--- src/rtl/fxp4s_qbuf_if.sv ---
// Handshake bundle between a producer, the fxp4s_qbuf result buffer and its consumer.
interface fxp4s_qbuf_if #(
    parameter int DEPTH = 4
);
    logic                     in_valid;
    logic                     in_ready;
    logic [3:0]               in_q;
    logic                     in_dbz;
    logic                     out_valid;
    logic                     out_ready;
    logic [3:0]               out_data;
    logic                     out_dbz;
    logic [$clog2(DEPTH):0]   count;

    modport master (
        output in_valid, in_q, in_dbz, out_ready,
        input  in_ready, out_valid, out_data, out_dbz, count
    );

    modport slave (
        input  in_valid, in_q, in_dbz, out_ready,
        output in_ready, out_valid, out_data, out_dbz, count
    );
endinterface

--- src/rtl/fxp4s_qbuf.sv ---
// FIFO buffer for 4-bit sign-magnitude divider results, converted to two's complement on push.
// Optional feature macro FXP4S_QBUF_DBZ_CNT_EN adds a saturating divide-by-zero push counter (dbz_cnt).
module fxp4s_qbuf #(
    parameter int DEPTH = 4
) (
    input  logic         clk,
    input  logic         rst,
    fxp4s_qbuf_if.slave  bus
`ifdef FXP4S_QBUF_DBZ_CNT_EN
    ,
    output logic [7:0]   dbz_cnt
`endif
);
    localparam int AW = $clog2(DEPTH);
    localparam int CW = AW + 1;
    localparam logic [CW-1:0] FULL = CW'(DEPTH);

    // Divide-by-zero saturates toward the dividend sign; negative zero collapses to 0.
    function automatic logic signed [3:0] f_sm_to_tc(input logic [3:0] q, input logic dbz);
        logic signed [3:0] mag;
        mag = $signed({1'b0, q[2:0]});
        if (dbz)
            f_sm_to_tc = q[3] ? -4'sd7 : 4'sd7;
        else if (q[2:0] == 3'd0)
            f_sm_to_tc = 4'sd0;
        else
            f_sm_to_tc = q[3] ? -mag : mag;
    endfunction

    logic [4:0]        r_mem [DEPTH];
    logic [AW-1:0]     r_wptr;
    logic [AW-1:0]     r_rptr;
    logic [CW-1:0]     r_count;
    logic              w_push;
    logic              w_pop;
    logic              w_nonempty;
    logic signed [3:0] w_conv;

    assign w_nonempty = (r_count != '0);
    assign w_push     = bus.in_valid & (r_count != FULL);
    assign w_pop      = bus.out_ready & w_nonempty;
    assign w_conv     = f_sm_to_tc(bus.in_q, bus.in_dbz);

    assign bus.in_ready  = (r_count != FULL);
    assign bus.out_valid = w_nonempty;
    assign bus.out_data  = w_nonempty ? r_mem[r_rptr][3:0] : 4'd0;
    assign bus.out_dbz   = w_nonempty ? r_mem[r_rptr][4]   : 1'b0;
    assign bus.count     = r_count;

    always_ff @(posedge clk) begin
        if (w_push)
            r_mem[r_wptr] <= {bus.in_dbz, w_conv};
    end

    // Power-of-two depth: pointers wrap by natural overflow.
    always_ff @(posedge clk or posedge rst) begin
        if (rst) begin
            r_wptr  <= '0;
            r_rptr  <= '0;
            r_count <= '0;
        end else begin
            if (w_push)
                r_wptr <= r_wptr + 1'b1;
            if (w_pop)
                r_rptr <= r_rptr + 1'b1;
            case ({w_push, w_pop})
                2'b10:   r_count <= r_count + 1'b1;
                2'b01:   r_count <= r_count - 1'b1;
                default: r_count <= r_count;
            endcase
        end
    end

`ifdef FXP4S_QBUF_DBZ_CNT_EN
    logic [7:0] r_dbz_cnt;

    always_ff @(posedge clk or posedge rst) begin
        if (rst)
            r_dbz_cnt <= '0;
        else if (w_push && bus.in_dbz && (r_dbz_cnt != 8'hFF))
            r_dbz_cnt <= r_dbz_cnt + 1'b1;
    end

    assign dbz_cnt = r_dbz_cnt;
`endif
endmodule

--- src/flat_wrapper.sv ---
// flat-port wrapper written by rule: the top's interface ports become plain ports
module fxp4s_qbuf_flat 
#(
    parameter int DEPTH = 4
)
  (clk, rst, bus_in_valid, bus_in_q, bus_in_dbz, bus_out_ready, bus_in_ready, bus_out_valid, bus_out_data, bus_out_dbz, bus_count);
  fxp4s_qbuf_if #(.DEPTH(DEPTH)) bus_i ();
  input  logic clk;
  input  logic rst;
  input wire logic [$bits(bus_i.in_valid)-1:0] bus_in_valid;
  input wire logic [$bits(bus_i.in_q)-1:0] bus_in_q;
  input wire logic [$bits(bus_i.in_dbz)-1:0] bus_in_dbz;
  input wire logic [$bits(bus_i.out_ready)-1:0] bus_out_ready;
  output wire logic [$bits(bus_i.in_ready)-1:0] bus_in_ready;
  output wire logic [$bits(bus_i.out_valid)-1:0] bus_out_valid;
  output wire logic [$bits(bus_i.out_data)-1:0] bus_out_data;
  output wire logic [$bits(bus_i.out_dbz)-1:0] bus_out_dbz;
  output wire logic [$bits(bus_i.count)-1:0] bus_count;
  assign bus_i.in_valid = bus_in_valid;
  assign bus_i.in_q = bus_in_q;
  assign bus_i.in_dbz = bus_in_dbz;
  assign bus_i.out_ready = bus_out_ready;
  assign bus_in_ready = bus_i.in_ready;
  assign bus_out_valid = bus_i.out_valid;
  assign bus_out_data = bus_i.out_data;
  assign bus_out_dbz = bus_i.out_dbz;
  assign bus_count = bus_i.count;
  fxp4s_qbuf #(.DEPTH(DEPTH)) u_core (.clk(clk), .rst(rst), .bus(bus_i));
endmodule
--- config.mk ---
export PLATFORM = ihp-sg13g2
export DESIGN_NAME = fxp4s_qbuf_flat
export DESIGN_NICKNAME = d
export VERILOG_FILES = /design/src/rtl/fxp4s_qbuf_if.sv /design/src/rtl/fxp4s_qbuf.sv /design/src/flat_wrapper.sv
export SDC_FILE = /design/constraint.sdc
export NUM_CORES = 1
export LEC_CHECK = 0
export BUFFER_PORTS_ARGS = -buffer_cell sg13g2_buf_2
export CAP_MARGIN = 20
export CORE_UTILIZATION = 53
export CTS_BUF_LIST = sg13g2_buf_8
export CTS_CLUSTER_DIAMETER = 200
export DETAILED_ROUTE_END_ITERATION = 12
export PLACE_DENSITY = 0.79
export RECOVER_POWER = 25
export SLEW_MARGIN = 15
export SYNTH_ARGS = -nofsm -noshare
export SYNTH_HDL_FRONTEND = slang
export SYNTH_SLANG_ARGS = --single-unit
--- constraint.sdc ---
create_clock -name clk -period 1 [get_ports clk]
set_input_delay 0.1 -clock clk [delete_from_list [all_inputs] [get_ports clk]]
set_output_delay 0.1 -clock clk [all_outputs]
set_load 0.03 [all_outputs]
=== After elaboration in Yosys (flattened, before gate mapping) ===
Memory sizes are Yosys's and may differ from the RTL's.
Cells that the tools add are included.

* Add/sub/neg operators: 5
* Multipliers: 0
* Div/mod/pow operators: 0
* Magnitude comparators: 0
* Equal/unequal tests: 3
* Shifts and indexed selects: 0
* Multiplexer cells: 9
* Bitwise logic cells: 2
* Reduce and logical (&&, ||, !) cells: 3

{| class="wikitable"
|+ Operator list
! cell !! count
|-
| $mux W4 || 5
|-
| $pmux W3 S2 || 1
|-
| $add A2 B1 Y2 const B || 2
|-
| $neg A3 Y4 || 1
|-
| $add A3 B1 Y3 const B || 1
|-
| $logic_not A3 Y1 || 1
|-
| $mux W1 || 3
|-
| $ne A3 B3 Y1 const B || 1
|-
| $reduce_bool A3 Y1 || 1
|-
| $sub A3 B1 Y3 const B || 1
|-
| $and A1 B1 Y1 || 2
|-
| $eq A2 B1 Y1 const B || 1
|-
| $eq A2 B2 Y1 const B || 1
|-
| $reduce_bool A2 Y1 || 1
|}

* Bits in registers: 7
* Bits in latches: 0
* Memory bits (writable): 20
* Memory bits (read-only): 0
* Bits of input ports: 9
* Output and inout port bits: 10
* Word-level logic and storage cells: 26
* Memories: 1

{| class="wikitable"
|+ Memory list
! memory !! depth !! width !! read ports !! clocked after memory_dff !! wr ports !! RTL line !! RTL
|-
| u_core.r_mem || 4 || 5 || 1 || 0 || 1 || fxp4s_qbuf.sv:30 || <nowiki>logic [4:0] r_mem [DEPTH];</nowiki>
|}

=== Longest topological paths before layout ===
Gate-level depths: netlist (run 1).

* Depth in word-level cells: 4
* Depth in mapped cells: 6
* Depth with buffers taken out: 4

=== Worst setup path after synthesis (run 1) ===
OpenSTA, ideal clock, no wires.

* Path type: flip-flop to flip-flop
* Start: register u_core.r_count[0], in the netlist u_core.bus.count[0]
* End: memory u_core.r_mem[3][2]
* Setup time: 122 ps
* Data arrival time: 957 ps
* Slack: -79 ps
* Cell stages (with the launch flop): 7
* Buffers on the path: 2
* Clock period less this slack: 1079 ps
* Cell sequence: dfrbpq_1 > buf_16 > nor2_2 > a21oi_2 > and3_1 > buf_8 > mux2_1

* Word-level cells in the longest chain between the ends: 4

{| class="wikitable"
|+ RTL lines
! element !! RTL line !! RTL
|-
| start, declared || fxp4s_qbuf.sv:33 || <nowiki>logic [CW-1:0] r_count;</nowiki>
|-
| start signal, assigned || fxp4s_qbuf.sv:67 || <nowiki>2'b10: r_count <= r_count + 1'b1;</nowiki>
|-
| start signal, assigned || fxp4s_qbuf.sv:68 || <nowiki>2'b01: r_count <= r_count - 1'b1;</nowiki>
|-
| start signal, assigned || fxp4s_qbuf.sv:69 || <nowiki>default: r_count <= r_count;</nowiki>
|-
| $ne A3 B3 Y1 || fxp4s_qbuf.sv:40 || <nowiki>assign w_push = bus.in_valid & (r_count != FULL);</nowiki>
|-
| $and A1 B1 Y1 || fxp4s_qbuf.sv:40 ||
|-
| $mux W1 || fxp4s_qbuf.sv:51 || <nowiki>if (w_push)</nowiki>
|-
| $mux W1 (not written as such) || fxp4s_qbuf.sv:52 || <nowiki>r_mem[r_wptr] <= {bus.in_dbz, w_conv};</nowiki>
|-
| end, declared || fxp4s_qbuf.sv:30 ||
|}

Every way passes these cells.

=== Final worst setup path (run 1) ===
* Start: register u_core.r_rptr[0]
* End: output port bus_out_dbz

* Word-level cells in the longest chain between the ends: 2

{| class="wikitable"
|+ RTL lines
! element !! RTL line !! RTL
|-
| start, declared || fxp4s_qbuf.sv:32 || <nowiki>logic [AW-1:0] r_rptr;</nowiki>
|-
| start signal, assigned || fxp4s_qbuf.sv:65 || <nowiki>r_rptr <= r_rptr + 1'b1;</nowiki>
|-
| $mem_v2 Z4 W5 || - ||
|-
| $mux W1 || fxp4s_qbuf.sv:47 || <nowiki>assign bus.out_dbz = w_nonempty ? r_mem[r_rptr][4] : 1'b0;</nowiki>
|-
| end, declared || flat_wrapper.sv:17 || <nowiki>output wire logic [$bits(bus_i.out_dbz)-1:0] bus_out_dbz;</nowiki>
|}

Every way passes these cells.

==> results.md, run 1 <==
- Ys Warns: 1
- DR iter-0 viols: 36
- Max-fanout violation count: 0
- Ports: 19
- Initial antenna violation count: 0
- Critical Path Sink Type: output pin
- Share of layout cells above drive strength 1: 19.6%
- Synthesis-stage register bit count: 27
- Fin Clk Skew: 4.16 ps
- Hpwl dp: 3.07 mm
- Remaining antenna violation count after routing: 0
- Nets@finish: 171
- Max cap viols: 0
- Hold_buf cts: 0
- Initial Utilization: 54.9%
- Num CTS Buffers: 5
- Largest net degree at the start of global routing: 9
- Area growth from synthesis to layout: 15.3%
- Vias in the first global route: 1,015
- Clock period minus worst slack: 953 ps
- Share of total power in the clock network: 13.3%
- Post-Synthesis Cells: 116
- Area leader, netlist: dfrbpq_1
- Crit Path Max Fanout: 6
- Combinational power share: 35.6%
- Cell-internal power: 3.49 mW
- Htree depth: 2
- Leakage power: 123 nW
- Startpoint class of the critical path: register
- I/O Buffers: 18
- Max VDD drop: 10,800 uV
- TritonCTS clock tree: done
- Non-Filler Instances: 163
- Drt wl/cell: 24.4 um
- Post-Synthesis Mean Instance Area: 22.3 um^2
- Post-synth cell types: 32
- Switching power of the nets: 1.28 mW
- Vias per cell: 5.82
- CP required: 900 ps
- Min-delay worst type: primary input to register
- Final wirelength: 3.97 mm
- Antenna Diode Count: 0
- Status: complete, no violations
- Top FF cell, synth: dfrbpq_1
- Remaining Overflow, GRT: 0
- Core box area: 0.00470 mm^2
- GPL Wtd Cong: 0.528
- Global Route Usage Sum: 5.43%
- Clock tree buffer depth: 2
- Crit path DAT: 850 ps
- Sw frac: 26.9%
- Cell Pwr Density: 1600 mW/mm^2
- CTS Root Cell: buf_8
- Hold Slack: 199 ps
- Clock network latency to the later pin of the worst-skew pair: 140 ps
- Setup TNS: 0 ps
- Via count: 948
- DIE AREA: 0.0110 mm^2
- Drt drc: 0
- Crit Path Category: register to output pin
- RSZ-0062 raised after global routing: false
- # rows: 18
- Final Max Slew Viols: 0
- Reg power frac: 51.0%
- Sink Count: 27
- Part of the Yosys area used for sequential elements: 51.2%
- Reg clk slew, reported paths: 30 ps
- Slew HR: 87.6%
- Die height: 105 um
- Crit share post-route: 95.3%
- Top-area cell type share of the netlist area: 51.2%
- Synth top cells by count: dfrbpq_1 (27), mux2_1 (20), nand2_1 (8), nor2b_1 (8)
- Synth area leaders: dfrbpq_1 (51%), mux2_1 (14%), mux4_1 (7.4%), nor2b_1 (2.8%), nand2_1 (2.2%)
- N_taps: 0
- Cell count after placement: 153
- Die Width: 105 um
- Drt first pass iters: 4
- Fmax: 1.05 GHz
- # setup viols final: 0
- Hold Fails Final Rpt: 0
- First-pass GRT wire length: 6.33 mm
- Worst slew pin tran: 311 ps
- Most instantiated library cell after synthesis: dfrbpq_1
- Mapped Area: 0.00258 mm^2
## metrics by stage
step | power [mW] | utilization [%] | area (um^2) | setup WS (ps)
final | 4.78 | 63.3 | 2980 | 46.9
after detailed placement | 4.11 | 59.6 | 2810 | 73.1
after global routing | 5.01 | 63.3 | 2980 | 0.407
after floorplan | 3.80 | - | 2740 | 6.33
after global placement | 4.05 | 59.6 | 2810 | 89.1
after CTS | 4.77 | 62.7 | 2950 | 7.12
## layout make-up
cell class / instances / area, um^2
fill: 252 / 1730
sequential: 27 / 1330
multi-input combinational: 77 / 1090
timing repair buffer: 28 / 263
tie: 20 / 145
clock buffer: 5 / 118
inverter: 3 / 21.8
clock inverter: 3 / 16.3
## worst max-delay path, cell delays in order (launching register included)
cell	delay (ps)
dfrbpq_1	190
buf_8	100
mux4_1	220
nor2b_2	90
buf_2	120
## state kept, by name, indices dropped and copies added, names as in the netlist
signal / cells
u_core.r_mem: 20
u_core.bus.count: 3
u_core.r_rptr: 2
u_core.r_wptr: 2
## kinds of logic after synthesis
group	after synthesis	synth area share, %
AOI/OAI and AO/OA	13	5.34
and+or+nand+nor	35	12.9
DFF	27	51.2
other	1	0.281
muxes	25	21.4
xor gates and xnor gates	4	2.25
buffers and inverters	11	6.54
## per-layer routing
metal / vias up / GRT usage (%) / routed length (um)
Metal5: - / 0 / 0
Metal4: 0 / 0 / 26
Metal3: 10 / 8.98 / 1880
Metal2: 433 / 13.2 / 2060
Metal1: 505 / - / -
## placed cells by master (no fill, tap or decap), drive strengths merged
master  count
and4        1
dfrbpq     27
a21o        2
tiehi      20
nor3        2
nand3b      4
nand2       9
a21oi       4
or2         2
a221oi      1
and3        2
nor2b       8
a22oi       1
buf        33
nand2b      1
nor2        5
nand3       1
xnor2       3
mux4        5
o21ai       5
inv         6
mux2       20
xor2        1
## power groups by stage
stage	clock network, mW	logic (mW)	registers, mW
detailed placement	0	1.65	2.45
global placement	0	1.62	2.43
finish	0.637	1.70	2.44
global route	0.688	1.84	2.48
CTS	0.644	1.68	2.44
floorplan	0	1.42	2.38
## what timing repair did
action | 4_1_cts | 5_1_grt
gates resized for setup | 1 | 1
endpoints found under the setup margin | 1 | 10
setup buffers | 0 | 2
endpoints found under the hold margin | 0 | 0
## final timing paths
kind,from,to,slack (ps),cells after the start
hold / removal,bus_out_ready,u_core.r_rptr[1],200,3
hold reg to reg,u_core.r_mem[1][2],u_core.r_mem[1][2],320,1
max in group asynchronous,rst,u_core.r_rptr[0],640,2
setup reg to reg,u_core.bus.count[0],u_core.r_mem[3][3],80,4
min in group asynchronous,rst,u_core.r_rptr[1],330,2
setup / recovery,u_core.r_rptr[0],bus_out_dbz,50,4
Note: power is estimated with default switching activity, not from simulation.
==> inputs of run 2 (changes only) <==
--- a/config.mk
+++ b/config.mk
@@ -13,6 +13,7 @@
 export DETAILED_ROUTE_END_ITERATION = 12
 export PLACE_DENSITY = 0.79
 export RECOVER_POWER = 25
+export REMOVE_ABC_BUFFERS = 1
 export SLEW_MARGIN = 15
 export SYNTH_ARGS = -nofsm -noshare
 export SYNTH_HDL_FRONTEND = slang
==> run 2 against run 1 <==
  * Power rose by 1.4%
  * Sequential share of layout area shrank 0.55 points
  * Clock-buffer cell count stayed put
  * Core utilization up 0.62 points
  * Design area is 0.98% higher
  * Worst setup slack got worse by 6.7 ps
  * Clock skew is 1.9 ps lower
  * Critical path depth stayed put
  * Final cell count is the same
  * Largest cell class unchanged
  * Largest power group unchanged
  * Highest routed layer unchanged
==> results.md, run 2 (synthesis results as in run 1) <==
- N_taps: 0
- Area growth from synthesis to layout: 16.4%
- Crit Path Category: register to output pin
- Metal3 wire length: 1.69 mm
- I/O Buffers: 18
- DRT Metal2 WL: 2.41 mm
- Remaining antenna violation count after routing: 0
- Hold Crit Depth: 3
- Via count: 929
- Antenna Diode Count: 0
- Drt drc: 0
- Die Width: 105 um
- Htree depth: 2
- Final instance area: 0.00301 mm^2
- Core box area: 0.00470 mm^2
- R2R Setup Slk: 70 ps
- Hold Fails Final Rpt: 0
- Remaining Overflow, GRT: 0
- CP required: 900 ps
- Max cap viols: 0
- Global Route Usage Sum: 5.75%
- CTS Root Cell: buf_8
- Metal4 WL: 43 um
- Drt wl/cell: 25.4 um
- Drt first pass iters: 4
- Leakage power: 126 nW
- Max-fanout violation count: 0
- Cell-internal power: 3.54 mW
- Clock network latency to the later pin of the worst-skew pair: 140 ps
- Reg clk slew, reported paths: 30 ps
- GPL Wtd Cong: 0.459
- Dpl cell area: 0.00279 mm^2
- Min-delay worst type: primary input to register
- Vias per cell: 5.70
- Fin Clk Skew: 2.30 ps
- Hpwl dp: 3.12 mm
- Critical Path Sink Type: output pin
- Ports: 19
- Hold_buf cts: 0
- # setup viols final: 0
- Biggest register: u_core.r_mem
- Hold Slack: 211 ps
- Clock tree buffer depth: 2
- Share of layout cells above drive strength 1: 21.5%
- Reg power frac: 50.2%
- Sw frac: 26.9%
- Largest net degree at the start of global routing: 9
- Most frequent cells in the layout: dfrbpq_1 (27), mux2_1 (20), tiehi (20)
- Num CTS Buffers: 5
- DR iter-0 viols: 27
- Final Max Slew Viols: 0
- Final wirelength: 4.14 mm
- Commonest non-fill, non-tap cell in the layout: dfrbpq_1
- Hold Path End: u_core.r_rptr[0]
- Switching power of the nets: 1.30 mW
- TritonCTS clock tree: done
- Sink Count: 27
- Final Util: 63.9%
- Number of flip-flops in the largest register: 20
- Status: complete, no violations
- Crit share post-route: 96.0%
- Share of total power in the clock network: 12.9%
- R2R depth: 6
- Cell Pwr Density: 1610 mW/mm^2
- Worst R2R Start: u_core.bus.count[0]
- RR Endpoint: u_core.r_mem[0][4]
- Max VDD drop: 10,100 uV
- # rows: 18
- Initial antenna violation count: 0
- First-pass GRT wire length: 6.72 mm
- Vias in the first global route: 992
- Worst slew pin tran: 273 ps
- Initial Utilization: 54.9%
- Min-delay src: bus_out_ready
- Nets@finish: 173
- Crit Path Max Fanout: 7
- Startpoint class of the critical path: register
- Crit path DAT: 860 ps
- Combinational power share: 36.9%
- Clock period minus worst slack: 960 ps
- Die height: 105 um
- Fmax: 1.04 GHz
- DIE AREA: 0.0110 mm^2
- Slew HR: 89.1%
run 2: what timing repair did:
item	CTS	global route
setup buffers	2	3
pin swaps	0	1
gates resized for setup	1	4
setup endpoints to repair	10	18
run 2: power groups by stage:
| stage | Combinational [mW] | Clock (mW) | Sequential (mW) |
|---|---|---|---|
| after floorplan | 1.11 | 0 | 2.47 |
| after global placement | 1.61 | 0 | 2.41 |
| after detailed placement | 1.65 | 0 | 2.44 |
| after CTS | 1.71 | 0.635 | 2.44 |
| after global routing | 1.93 | 0.677 | 2.48 |
| final | 1.79 | 0.625 | 2.43 |
run 2: per-stage QoR:
stage	cells	TNS (ps)	power, mW	setup WS, ps
2_1_floorplan	127	-1410	3.58	-103
3_3_place_gp	152	0	4.03	44.9
3_5_place_dp	152	0	4.09	1.08
4_1_cts	160	0	4.78	3.96
5_1_grt	163	-0.779	5.09	-0.779
6_report	163	0	4.85	40.2
run 2: routing by layer:
metal,share of wire (%),vias up,global-route usage [%]
Metal1,-,509,-
Metal4,1.0,0,0
Metal2,58,408,15.3
Metal3,41,12,8.55
Metal5,0,-,0
run 2: how the worst max path moves through the flow:
stage                        start            endpoint  slack [ps]  cells after the start
2_1_floorplan  u_core.bus.count[0]  u_core.r_mem[1][2]        -100                      4
3_3_place_gp   u_core.bus.count[1]  u_core.r_mem[1][2]          40                      4
3_5_place_dp   u_core.bus.count[1]  u_core.r_mem[1][4]           1                      4
4_1_cts        u_core.bus.count[1]  u_core.r_mem[2][3]           4                      4
5_1_grt        u_core.bus.count[1]  u_core.r_mem[0][4]        -0.8                      6
6_report          u_core.r_rptr[0]     bus_out_data[0]          40                      4
run 2: critical path, stage by stage, from the launching register on:
cell	delay, ps
dfrbpq_1	190
buf_8	100
mux4_1	230
nor2b_1	80
buf_2	110
run 2: area by class of cell:
cell class	instances	area (um^2)
clock buffer	5	118
clock inverter	1	5.44
fill	230	1700
inverter	3	21.8
multi-input combinational	77	1090
sequential	27	1320
tie	20	145
timing repair buffer	30	303
==> inputs of run 3 (changes only) <==
--- a/config.mk
+++ b/config.mk
@@ -7,11 +7,10 @@
 export LEC_CHECK = 0
 export BUFFER_PORTS_ARGS = -buffer_cell sg13g2_buf_2
 export CAP_MARGIN = 20
-export CORE_UTILIZATION = 53
+export CORE_UTILIZATION = 35
 export CTS_BUF_LIST = sg13g2_buf_8
 export CTS_CLUSTER_DIAMETER = 200
 export DETAILED_ROUTE_END_ITERATION = 12
-export PLACE_DENSITY = 0.79
 export RECOVER_POWER = 25
 export REMOVE_ABC_BUFFERS = 1
 export SLEW_MARGIN = 15
==> constraint.sdc (replaced) <==
create_clock -name clk -period 1.1 [get_ports clk]
set_input_delay 0.11 -clock clk [delete_from_list [all_inputs] [get_ports clk]]
set_output_delay 0.11 -clock clk [all_outputs]
set_load 0.03 [all_outputs]
==> run 3 against run 2 <==
  * Non-clock buffer count is 3 lower
  * Clock power is 9.9% lower
  * Clock-buffer cell count stayed put
  * Register-to-register slack better by 40 ps
  * Die area is 33% higher
  * Core utilization is 23 points lower
  * Sequential share of layout area is 1.1 points higher
  * Critical endpoint is now u_core.r_mem[3][2]
  * Combinational power is 16% lower
  * Critical path depth stayed put
  * Final cell count is 1.8% lower
  * Largest cell class unchanged
  * Sequential cell count stayed put
==> results.md, run 3 (synthesis results as in run 1) <==
- Reg clk slew, reported paths: 30 ps
- DIE AREA: 0.0146 mm^2
- CP required: 1120 ps
- Number of flip-flops in the largest register: 20
- Fin Clk Skew: 1.03 ps
- Most frequent cells in the layout: dfrbpq_1 (26), mux2_1 (20), tiehi (20)
- Sequential cell area: 0.00132 mm^2
- # setup viols final: 0
- Share of layout cells above drive strength 1: 17.5%
- Sink Count: 27
- Max VDD drop: 4910 uV
- Hold Fails Final Rpt: 0
- First-pass GRT wire length: 6.81 mm
- Non-Filler Instances: 160
- Drt drc: 0
- Area growth from synthesis to layout: 13.8%
- DR iter-0 viols: 60
- Cell count after placement: 152
- Vias per cell: 5.79
- Num CTS Buffers: 5
- I/O Buffers: 18
- Clock tree buffer depth: 2
- Final Util: 41.4%
- Dpl cell area: 0.00279 mm^2
- Hpwl dp: 3.22 mm
- Leakage power: 274 nW
- Die Width: 121 um
- N_taps: 0
- Fillers: 448
- Critical Path Sink Type: register
- Crit path DAT: 1010 ps
- Max cap viols: 0
- Vias in the first global route: 1,012
- RSZ-0062 raised after global routing: false
- Startpoint class of the critical path: register
- Worst slew pin tran: 338 ps
- GPL Wtd Cong: 0.499
- Core box area: 0.00711 mm^2
- Drt wl/cell: 27.2 um
- Status: complete, no violations
- Via count: 927
- Min-delay worst type: primary input to register
- Crit share post-route: 90.0%
- Worst R2R Start: u_core.bus.count[0]
- Multi-input logic area: 0.00108 mm^2
- Max-fanout violation count: 0
- Global Route Usage Sum: 4.42%
- Die height: 121 um
- Worst Setup SP: u_core.bus.count[0]
- Clock period minus worst slack: 990 ps
- Commonest non-fill, non-tap cell in the layout: dfrbpq_1
- Crit Path Max Fanout: 6
- Final Max Slew Viols: 0
- Fmax: 1.01 GHz
- TritonCTS clock tree: done
- Antenna Diode Count: 0
- Setup TNS: 0 ps
- Initial Utilization: 36.3%
- Slew HR: 86.5%
- Remaining antenna violation count after routing: 0
- Cell Pwr Density: 1470 mW/mm^2
- Final instance area: 0.00294 mm^2
- Hold_buf cts: 0
- Largest net degree at the start of global routing: 9
- # rows: 22
- Crit Path Category: register to register
- Clock network latency to the later pin of the worst-skew pair: 140 ps
- Drt first pass iters: 4
- Htree depth: 2
- Min-delay src: bus_out_ready
- Ports: 19
- Biggest register: u_core.r_mem
- Nets@finish: 170
- CTS Root Cell: buf_8
- Final wirelength: 4.35 mm
- Remaining Overflow, GRT: 0
- Initial antenna violation count: 0
==> run 3: power by group <==
group | internal [mW] | switching, mW | total, mW
Clock | 0.338 | 0.225 | 0.563
Sequential | 1.98 | 0.263 | 2.25
Combinational | 0.829 | 0.677 | 1.51
Total | 3.15 | 1.16 | 4.31
==> run 3: what timing repair did <==
| action | CTS | global route |
|---|---|---|
| pin swaps | 0 | 1 |
| gates resized for setup | 1 | 0 |
| setup buffers | 0 | 2 |
| setup endpoints to repair | 5 | 1 |
| hold endpoints to repair | 0 | 0 |
==> run 3: per-layer routing <==
metal | up-vias | GRT usage, % | wire length [um]
Metal1 | 503 | - | -
Metal2 | 413 | 11.3 | 2440
Metal3 | 11 | 6.91 | 1890
Metal4 | 0 | 0 | 24
Metal5 | - | 0 | 0
==> run 3: worst max-delay path: stages (launching register included) <==
cell	delay [ps]
dfrbpq_1	210
nor2_2	60
a21oi_2	140
and3_1	260
mux2_1	200
==> run 3: final timing paths <==
kind	to	slack, ps	depth (start not counted)
max in group asynchronous	u_core.r_rptr[0]	730	2
hold / removal	u_core.r_rptr[0]	220	3
setup reg to reg	u_core.r_mem[3][2]	110	4
setup / recovery	u_core.r_mem[3][2]	110	4
hold reg to reg	u_core.r_wptr[1]	320	1
min in group asynchronous	u_core.bus.count[2]	350	2
==> run 3: through the flow <==
step	hold slack (ps)	power (mW)	setup WS (ps)
floorplan	225	3.25	-2.75
global route	238	4.56	10.2
CTS	213	4.31	69.4
finish	219	4.31	110
global placement	308	3.69	123
detailed placement	311	3.72	102
==> run 3: layout make-up <==
type | count | area share [%]
Sequential cell | 27 | 45.1
Inverter | 3 | 0.741
Clock buffer | 5 | 4.01
Multi-Input combinational cell | 77 | 36.9
Tie cell | 20 | 4.94
Clock inverter | 1 | 0.185
Timing Repair Buffer | 27 | 8.21
